File: src/rtl/hs_bit_packer.sv
// Packs the serial bit stream coming out of the packet arbiter into WORD_WD-bit words.
// Optional macro HS_BIT_PACKER_MSB_FIRST_EN: place the first bit of each word at the MSB.
module hs_bit_packer #(
   parameter int WORD_WD = 8,
   parameter int CNT_WD  = $clog2(WORD_WD + 1)
) (
   input  logic               clk,
   input  logic               rst_n,
   input  logic               valid_in,
   input  logic               data_in,
   input  logic               last_in,
   output logic               ready_in,
   output logic               valid_out,
   output logic [WORD_WD-1:0] data_out,
   output logic [CNT_WD-1:0]  bit_cnt_out,
   output logic               last_out,
   input  logic               ready_out
);

   typedef enum logic {
      ACC  = 1'b0,
      HOLD = 1'b1
   } acc_state_e;

   acc_state_e         state_q, state_d;
   logic [WORD_WD-1:0] acc_r_q, acc_r_d;
   logic [CNT_WD-1:0]  acc_cnt_q, acc_cnt_d;
   logic               acc_last_q, acc_last_d;

   logic               valid_out_q, valid_out_d;
   logic [WORD_WD-1:0] data_out_q, data_out_d;
   logic [CNT_WD-1:0]  bit_cnt_q, bit_cnt_d;
   logic               last_out_q, last_out_d;

   logic               acc_done;
   logic               xfer;
   logic               fire_in;
   logic [WORD_WD-1:0] base_r;
   logic [CNT_WD-1:0]  base_cnt;
   logic [CNT_WD-1:0]  wr_idx;
   logic               word_full;

   assign acc_done = (state_q == HOLD);

   // The output register accepts the held word when empty or draining this cycle.
   always_comb begin
      xfer     = acc_done && (!valid_out_q || ready_out);
      ready_in = !acc_done || xfer;
      fire_in  = valid_in && ready_in;
   end

   // A transfer empties the accumulator first, so a bit accepted in the same
   // cycle starts the next word at index 0.
   always_comb begin
      base_r    = xfer ? '0 : acc_r_q;
      base_cnt  = xfer ? '0 : acc_cnt_q;
      word_full = (base_cnt == CNT_WD'(WORD_WD - 1));
`ifdef HS_BIT_PACKER_MSB_FIRST_EN
      wr_idx    = CNT_WD'(WORD_WD - 1) - base_cnt;
`else
      wr_idx    = base_cnt;
`endif
   end

   always_comb begin
      state_d    = state_q;
      acc_r_d    = base_r;
      acc_cnt_d  = base_cnt;
      acc_last_d = acc_last_q;
      if (xfer) begin
         state_d    = ACC;
         acc_last_d = 1'b0;
      end
      if (fire_in) begin
         for (int i = 0; i < WORD_WD; i++) begin
            if (wr_idx == CNT_WD'(i)) acc_r_d[i] = data_in;
         end
         acc_cnt_d  = base_cnt + CNT_WD'(1);
         acc_last_d = last_in;
         if (word_full || last_in) state_d = HOLD;
      end
   end

   always_comb begin
      valid_out_d = valid_out_q;
      data_out_d  = data_out_q;
      bit_cnt_d   = bit_cnt_q;
      last_out_d  = last_out_q;
      if (xfer) begin
         valid_out_d = 1'b1;
         data_out_d  = acc_r_q;
         bit_cnt_d   = acc_cnt_q;
         last_out_d  = acc_last_q;
      end else if (valid_out_q && ready_out) begin
         valid_out_d = 1'b0;
      end
   end

   always_ff @(posedge clk or negedge rst_n) begin
      if (!rst_n) begin
         state_q     <= ACC;
         acc_r_q     <= '0;
         acc_cnt_q   <= '0;
         acc_last_q  <= 1'b0;
         valid_out_q <= 1'b0;
         data_out_q  <= '0;
         bit_cnt_q   <= '0;
         last_out_q  <= 1'b0;
      end else begin
         state_q     <= state_d;
         acc_r_q     <= acc_r_d;
         acc_cnt_q   <= acc_cnt_d;
         acc_last_q  <= acc_last_d;
         valid_out_q <= valid_out_d;
         data_out_q  <= data_out_d;
         bit_cnt_q   <= bit_cnt_d;
         last_out_q  <= last_out_d;
      end
   end

   assign valid_out   = valid_out_q;
   assign data_out    = data_out_q;
   assign bit_cnt_out = bit_cnt_q;
   assign last_out    = last_out_q;

endmodule
File: config.mk
export PLATFORM = asap7
export DESIGN_NAME = hs_bit_packer
export DESIGN_NICKNAME = d
export VERILOG_FILES = /design/src/rtl/hs_bit_packer.sv
export SDC_FILE = /design/constraint.sdc
export NUM_CORES = 1
export LEC_CHECK = 0
export BUFFER_PORTS_ARGS = -buffer_cell BUFx2_ASAP7_75t_R
export CAP_MARGIN = 20
export CORE_MARGIN = 1.2
export CORE_UTILIZATION = 35
export CORNER = BC
export CTS_CLUSTER_DIAMETER = 5
export CTS_CLUSTER_SIZE = 8
export DETAILED_ROUTE_END_ITERATION = 10
export PLACE_DENSITY = 0.57
export SLEW_MARGIN = 0
export SYNTH_ARGS = -nofsm -noshare
export SYNTH_HDL_FRONTEND = slang
export SYNTH_SLANG_ARGS = --single-unit
File: constraint.sdc
# times in ps, capacitances in fF
create_clock -name clk -period 440 [get_ports clk]
set_input_delay 88 -clock clk [delete_from_list [all_inputs] [get_ports clk]]
set_output_delay 88 -clock clk [all_outputs]
set_load 2 [all_outputs]
==> run summary, run 1 <==
Together, buffers and inverters on the worst path number 1. The power spent charging and discharging nets is 0.000120 W. After detailed routing, the average wire length per cell comes to 1.46 um. The number of setup buffers added after CTS is 0. The clock net sink count came out at 28. After routing the design area is 24.2 um2.

The initial cell density of the core came out at 0.369. The number of vias in the routed layout is 1,309. The post-layout net count is 192. The detailed router finished its first iteration with 55 violations.

In this run, post-CTS hold repair placed 0 buffers. The quantity of gates resized following cts is 0. Registers take 10.6 um2. The share of total power consumed by net switching is 0.356.

The headroom to the max-slew limit came out at 0.703. The final hold violation count came to 0. Synthesis inferred 28 register bits.

The simple-gate share of the synthesized area came out at 0.194. The cell count after synthesis is 139. For the pin with the worst max-slew slack, the measured transition is 95.0 ps.

From synthesis to final layout, the design area changed by 20.2%. In this run the number of H-tree levels came out at 1. The post-synthesis async set-or-reset flop share is 1.00.

After detailed routing, the number of remaining DRC violations is 0. The path class of the tightest hold or removal check is reg -> reg. The number of clock buffers added by TritonCTS is 3. The overall overflow remaining after global route came out at 0. The clock tree from TritonCTS is built. The critical path is of the reg -> out type. At the end of routability-driven placement, the weighted congestion stood at 0.499. The number of placement rows is 27. The I/O pin count is 21. The first-pass detailed-route iteration total came out at 2. After detailed routing, the number of vias per cell comes to 5.48.

The die outline width came out at 9.99 um. The die covers 99.8 um2. The XOR/XNOR share of the synthesized area came out at 0.0159. The critical path goes through OR3x1 -> BUFx2. Of the total power, registers draw 0.433. The total negative slack for setup checks is 0 ps. The antenna violation net count after detailed routing is 0. The time the final worst path needs with I/O delays and setup came out at 271 ps. For this run, the top clock speed supported by timing is 3.69 GHz. After floorplanning, the core was sized to cover 54.7 um2. The area of the mapped netlist is 20.2 um2.

STA classifies the critical path startpoint as a flip-flop. The final period utilization came out at 0.616. The global-route usage over all layers is 0.0452. The maximum vdd ir drop is 2300 uV. The area fraction in compound gates after synthesis is 0.178. Among all flip-flop cells after synthesis, the most frequent one is DFFASRHQNx1_ASAP7_75t_R. The fraction of final layout cells with drive strength greater than 1 is 0.324. For this run, the register share of the synthesized area comes to 0.526. The HPWL reported at the end of detailed placement came out at 258 um. The flow ran to the end, and the final reports show no timing, DRC or antenna violations.

The count of cell types in the netlist is 26. For this block, the routed nets add up to 349 um of wire. Of the total power, combinational logic draws 0.424. The max capacitance violation total is 0. The static leakage came out at 10.8 nW. The cell with the largest stage delay on the worst path is DFFASRHQNx1_ASAP7_75t_R. The power density over the cells came out at 14,000 nW/um2. The clock tree buffer depth came out at 2.

The largest fanout on the critical path came out at 14. Buffers placed on the I/O ports in this run total 20. The synthesized-area fraction occupied by adder cells came out at 0.

The filler cells instantiated in the layout total 308. The maximum single-stage delay on the critical path is 77 ps. The number of pins with negative max-slew slack in the final report came out at 0.

The count of warnings emitted by yosys came out at 1. The number of inserted diodes came out at 0. Setup repair after global routing left no endpoint under its margin. The source-to-sink clock delay at the later pin of the worst-skew pair is 39 ps. The part of the total power dissipated in the clock network came out at 0.143. The global-route wire length before repair came out at 587 um. The clock transition at the register clock pins on the worst setup and hold paths after CTS came out at 35 ps. STA classifies the critical path endpoint as an output port. The internal power consumption is 0.000218 W.

Data on the critical path arrives at its endpoint at 183 ps. Setup violations remaining at the end of the flow were counted as 0. The die boundary height is 9.99 um. The clock skew came out at 3.94 ps. Clock tree synthesis selected as its root buffer the cell BUFx2_ASAP7_75t_R.

Summing all placed instances gives a cell area of 23.9 um2. Entering global routing, the biggest net connects 29 pins. The via count of the first global-routing pass came out at 1,237. The multi-input combinational cell area came out at 7.83 um2. The mean area per synthesized cell is 0.145 um2. The combinational family with the most area after synthesis is simple AND/OR/NAND/NOR gates. The cell family contributing the most delay on the critical path is flip-flops. The data required time of the critical path is 352 ps.
==> state kept, by name (all words and copies together), names as in the netlist <==
signal / flops
acc_r_q: 8
data_out: 8
valid_out: 1
acc_last_q: 1
last_out: 1
acc_cnt_q: 4
acc_done: 1
bit_cnt_out: 4
==> final timing paths <==
kind	endpoint	from	slack [ps]	depth (start not counted)
min in group asynchronous	data_out[5]	rst_n	57	1
setup / recovery	ready_in	acc_done	169	2
hold / removal	acc_last_q	acc_last_q	48	2
hold reg to reg	acc_last_q	acc_last_q	48	2
max in group asynchronous	bit_cnt_out[1]	rst_n	360	1
setup reg to reg	acc_r_q[0]	acc_done	217	4
==> area by class of cell <==
cell class / instances / area share
Timing Repair Buffer: 20 / 0.0601
Sequential cell: 28 / 0.438
Inverter: 26 / 0.0475
Multi-Input combinational cell: 79 / 0.323
Clock buffer: 4 / 0.0162
Tap cell: 54 / 0.0649
Tie cell: 28 / 0.0505
==> power groups by stage <==
| stage | Sequential [W] | Combinational (W) | Clock [W] |
|---|---|---|---|
| after floorplan | 0.000145 | 0.000113 | 0 |
| after global placement | 0.000149 | 0.000144 | 0 |
| after detailed placement | 0.000150 | 0.000145 | 0 |
| after CTS | 0.000147 | 0.000145 | 0.0000492 |
| after global routing | 0.000149 | 0.000152 | 0.0000520 |
| final | 0.000147 | 0.000144 | 0.0000484 |
==> cells in the mapped netlist (2+ instances only) <==
cell                     instances  area, um2
AND2x2_ASAP7_75t_R               6      0.525
AND3x1_ASAP7_75t_R               3      0.262
AND4x1_ASAP7_75t_R               3      0.306
AO21x1_ASAP7_75t_R               3      0.262
AO32x1_ASAP7_75t_R               4      0.467
AOI21x1_ASAP7_75t_R              3      0.350
BUFx3_ASAP7_75t_R                2      0.175
BUFx6f_ASAP7_75t_R               2      0.292
DFFASRHQNx1_ASAP7_75t_R         28       10.6
INVx1_ASAP7_75t_R               25       1.09
NAND2x1_ASAP7_75t_R             13       1.14
NOR2x1_ASAP7_75t_R               4      0.350
OA211x2_ASAP7_75t_R              3      0.350
OA21x2_ASAP7_75t_R              19       1.94
OAI21x1_ASAP7_75t_R              2      0.233
OR2x2_ASAP7_75t_R                2      0.175
OR3x1_ASAP7_75t_R                8      0.700
==> cell usage in the layout (no fill, tap or decap) <==
cell type / count
TIEHIx1_ASAP7_75t_R: 28
INVx2_ASAP7_75t_R: 1
BUFx8_ASAP7_75t_R: 1
OR3x1_ASAP7_75t_R: 8
AND3x1_ASAP7_75t_R: 3
OR2x4_ASAP7_75t_R: 1
INVx1_ASAP7_75t_R: 25
BUFx2_ASAP7_75t_R: 23
NOR2x1_ASAP7_75t_R: 4
OR5x1_ASAP7_75t_R: 1
DFFASRHQNx1_ASAP7_75t_R: 28
OR2x2_ASAP7_75t_R: 2
AND4x1_ASAP7_75t_R: 3
OAI21x1_ASAP7_75t_R: 2
OR4x2_ASAP7_75t_R: 1
AND2x2_ASAP7_75t_R: 6
AOI21x1_ASAP7_75t_R: 3
XNOR2x2_ASAP7_75t_R: 1
OA211x2_ASAP7_75t_R: 3
AO21x1_ASAP7_75t_R: 3
AO32x1_ASAP7_75t_R: 4
AND3x2_ASAP7_75t_R: 1
OA21x2_ASAP7_75t_R: 19
NAND2x1_ASAP7_75t_R: 13
XOR2x2_ASAP7_75t_R: 1
==> cells by family (layout without fill, tap and decap cells) <==
| logic type | count (synthesis) | after routing |
|---|---|---|
| other cells | 1 | 28 |
| simple gates | 43 | 43 |
| compound gates | 34 | 34 |
| xor+xnor | 2 | 2 |
| buf+inv | 31 | 50 |
| flops | 28 | 28 |
==> metrics by stage <==
stage          utilization  total power, W  hold slack, ps  setup slack [ps]  instances
6_report             0.443        0.000338            48.2               169        239
5_1_grt              0.443        0.000353            49.8               159        239
2_1_floorplan            -        0.000257            44.9               227        166
3_3_place_gp         0.436        0.000293            48.1               196        235
3_5_place_dp         0.436        0.000294            47.9               194        235
4_1_cts              0.443        0.000341            48.5               168        239
==> worst min-delay path: stages (launching register included) <==
cell	delay (ps)
DFFASRHQNx1_ASAP7_75t_R	42
INVx1_ASAP7_75t_R	7
AO32x1_ASAP7_75t_R	15
==> layer usage <==
layer  vias up  GRT usage  wire [um]
M7           -          0          0
M6           0          0          0
M5           0     0.0140         10
M4          12     0.0123         19
M3          41     0.0895        170
M2         740      0.103        149
M1         516          -          -
(Power assumes the default switching activity.)
==> run 2: changes to the inputs <==
Settings changed: PLACE_DENSITY 0.57 to 0.59.
Clock period 440 ps to 218 ps, I/O delays scaled along.
==> run 2 against run 1 <==
  * Die area unchanged
  * Global-route usage increased by 0.056 points
  * Clock-buffer cell count did not move
==> run summary, run 2 (synthesized netlist as in run 1, its figures left out) <==
The clock tree from TritonCTS is built. The min-delay analysis places its worst path in the category in -> async. The antenna violation net count after detailed routing is 0 (unchanged). The number of setup buffers added after CTS is 0 (unchanged).

The clock transition at the register clock pins on the worst setup and hold paths after CTS is 35 ps (about the same). The count of buffers inserted at the top-level ports came out at 20 (unchanged). The start-to-end type of the worst setup path is reg -> out. The area of the die came out at 99.8 um2 (unchanged). The largest fanout on the critical path came out at 6 (-8).

The total detailed-routing wirelength came out at 348 um (-0.29%). The slew at the pin closest to its max-slew limit is 95.0 ps (-0.0737 ps). Walking the worst path, the cells encountered are OR3x1 -> BUFx2. The multi-input combinational cell area is 7.83 um2 (unchanged). The count of unresolved DRC violations after routing was 0 (unchanged). Of the available clock period, the critical path in the final layout requires 0.944. The quantity of gates resized following cts came to 0 (unchanged). The final core area utilization came to 0.446 (+0.00320).

The reg2reg setup slack is 36 ps (-181 ps). The critical path ends at ready_in. The maximum vdd ir drop came out at 4240 uV (+85%). In this run the critical register-to-register path is launched from valid_out.

The overall overflow remaining after global route is 0 (unchanged). The clock period could shrink to 206 ps. The source-to-sink clock delay at the later pin of the worst-skew pair came to 39 ps (about the same).

The clock skew came out at 3.21 ps (-0.728 ps). The die outline width is 9.99 um (unchanged). The placeable core area came out at 54.7 um2 (unchanged). The sum of routed wire segments on M2 came out at 141 um (-5.4%). The number of filler instances in the final layout was 304 (-1.3%). The data required time of the critical path came out at 174 ps (-178 ps).

The maximum single-stage delay on the critical path came out at 62 ps (-15 ps). The DRC marker count from the first detailed-route iteration came out at 22 (-60%). The sequential cell area came out at 10.6 um2 (unchanged).

The critical path arrival came out at 162 ps (-21 ps). The number of inserted diodes is 0 (unchanged). In the layout the commonest cells are DFFASRHQNx1_ASAP7_75t_R, TIEHIx1_ASAP7_75t_R, INVx1_ASAP7_75t_R. The final hold violation count came to 0 (unchanged). The critical path startpoint category is a flip-flop. The power after layout is 0.000687 W (+100%).

The count of endpoints failing setup in the final report came out at 0 (unchanged). The top achievable clock speed is 4.86 GHz. The detailed-route vias per instance is 5.64 (+3.0%). The routability-driven placement congestion ratio came out at 0.502 (+0.68%).

The number of buffers created by CTS came out at 3 (unchanged). The post-layout net count came out at 194 (+1.0%). The H-tree depth reported by CTS came out at 1 (unchanged). The number of pins with negative max-slew slack in the final report came out at 0 (unchanged).

The largest net degree at the start of global routing came out at 29 (unchanged). In this run the clock root is driven by a BUFx2_ASAP7_75t_R. The first-pass detailed-route iteration total came to 2 (unchanged). The number of placement rows was 27 (unchanged).

The global-route usage over all layers came to 0.0458 (+0.000562). The via count of the first global-routing pass came out at 1,353 (+9.4%). The clock tree buffer depth came out at 2 (unchanged).

Setup repair after global routing left no endpoint under its margin. The signed area change from the synthesized netlist to the final layout came out at 21.0%. The worst hold margin is 11.9 ps (-36.3 ps). The routed wire length on M3 is 168 um (-1.2%).

The total negative slack for setup checks is 0 ps (unchanged). The detail-routed net length per standard cell came out at 1.44 um (-1.1%). The I/O pin count is 21 (unchanged).

The initial cell density of the core is 0.369 (unchanged). STA classifies the critical path endpoint as an output port. The flow ran to the end, and the final reports show no timing, DRC or antenna violations. The clock net sink count is 28 (unchanged). The number of vias in the routed layout was 1,360 (+3.9%). The headroom to the max-slew limit is 0.703 (about the same).

The fraction of final layout cells with drive strength greater than 1 came out at 0.332 (+0.00723). The length of routed M4 wiring is 25 um (+32%). The max capacitance violation total came out at 0 (unchanged). The HPWL reported at the end of detailed placement is 255 um (-1.4%).

The number of buffers inserted for hold repair after clock tree synthesis came out at 0 (unchanged). The worst setup path startpoint is acc_done. The static leakage came out at 10.9 nW (+1.4%). The power density over the cells came out at 28,100 nW/um2 (+100%). The number of cell instances on the worst register-to-register path was 4 (unchanged). The die boundary height came out at 9.99 um (unchanged). In this run the critical register-to-register path is captured at acc_r_q[4]. On the critical path, the stage with the largest delay is an instance of DFFASRHQNx1_ASAP7_75t_R. The global-route wire length before repair is 596 um (+1.5%).
==> run 2: changes by cell type in the layout (fill, tap and decap cells not counted), sizes merged <==
cell,delta
BUF,+2
==> run 2: where the power goes <==
part	leakage [nW]	total [W]	switching [W]	internal (W)
registers	3.14	0.000294	0.0000390	0.000255
logic	7.49	0.000294	0.000147	0.000147
clock network	0.283	0.0000986	0.0000589	0.0000397
total	10.9	0.000687	0.000245	0.000442
==> run 2: per-layer routing <==
| layer | global-route usage | vias up | share of wire |
|---|---|---|---|
| M1 | - | 520 | - |
| M2 | 0.0967 | 772 | 0.41 |
| M3 | 0.0933 | 53 | 0.48 |
| M4 | 0.0151 | 15 | 0.072 |
| M5 | 0.0170 | 0 | 0.032 |
| M6 | 0 | 0 | 0 |
| M7 | 0 | - | 0 |
==> run 2: final cells by class <==
cell class / instances / area share
sequential: 28 / 0.435
multi-input combinational: 79 / 0.321
timing repair buffer: 22 / 0.0669
tap: 54 / 0.0645
tie: 28 / 0.0501
inverter: 26 / 0.0472
clock buffer: 4 / 0.0161
==> run 2: critical path, delay by kind of cell, from the launching register on <==
family,cells,cell delay [ps]
flops,1,62
simple gates,1,39
buf+inv,1,22
==> run 2: worst min-delay path by stage <==
stage | endpoint | depth (start not counted) | startpoint | slack (ps)
floorplan | acc_cnt_q[0] | 0 | rst_n | 27
global placement | acc_last_q | 2 | acc_last_q | 46
detailed placement | acc_last_q | 2 | acc_last_q | 48
CTS | acc_r_q[7] | 1 | rst_n | 14
global route | acc_r_q[7] | 1 | rst_n | 13
finish | acc_r_q[7] | 1 | rst_n | 12
==> run 2: metrics by stage <==
step	setup slack, ps	instances	area [um2]
detailed placement	35.1	237	24.0
CTS	9.76	241	24.4
global route	3.87	241	24.4
finish	12.2	241	24.4
floorplan	59.4	166	21.4
global placement	37.4	237	24.0
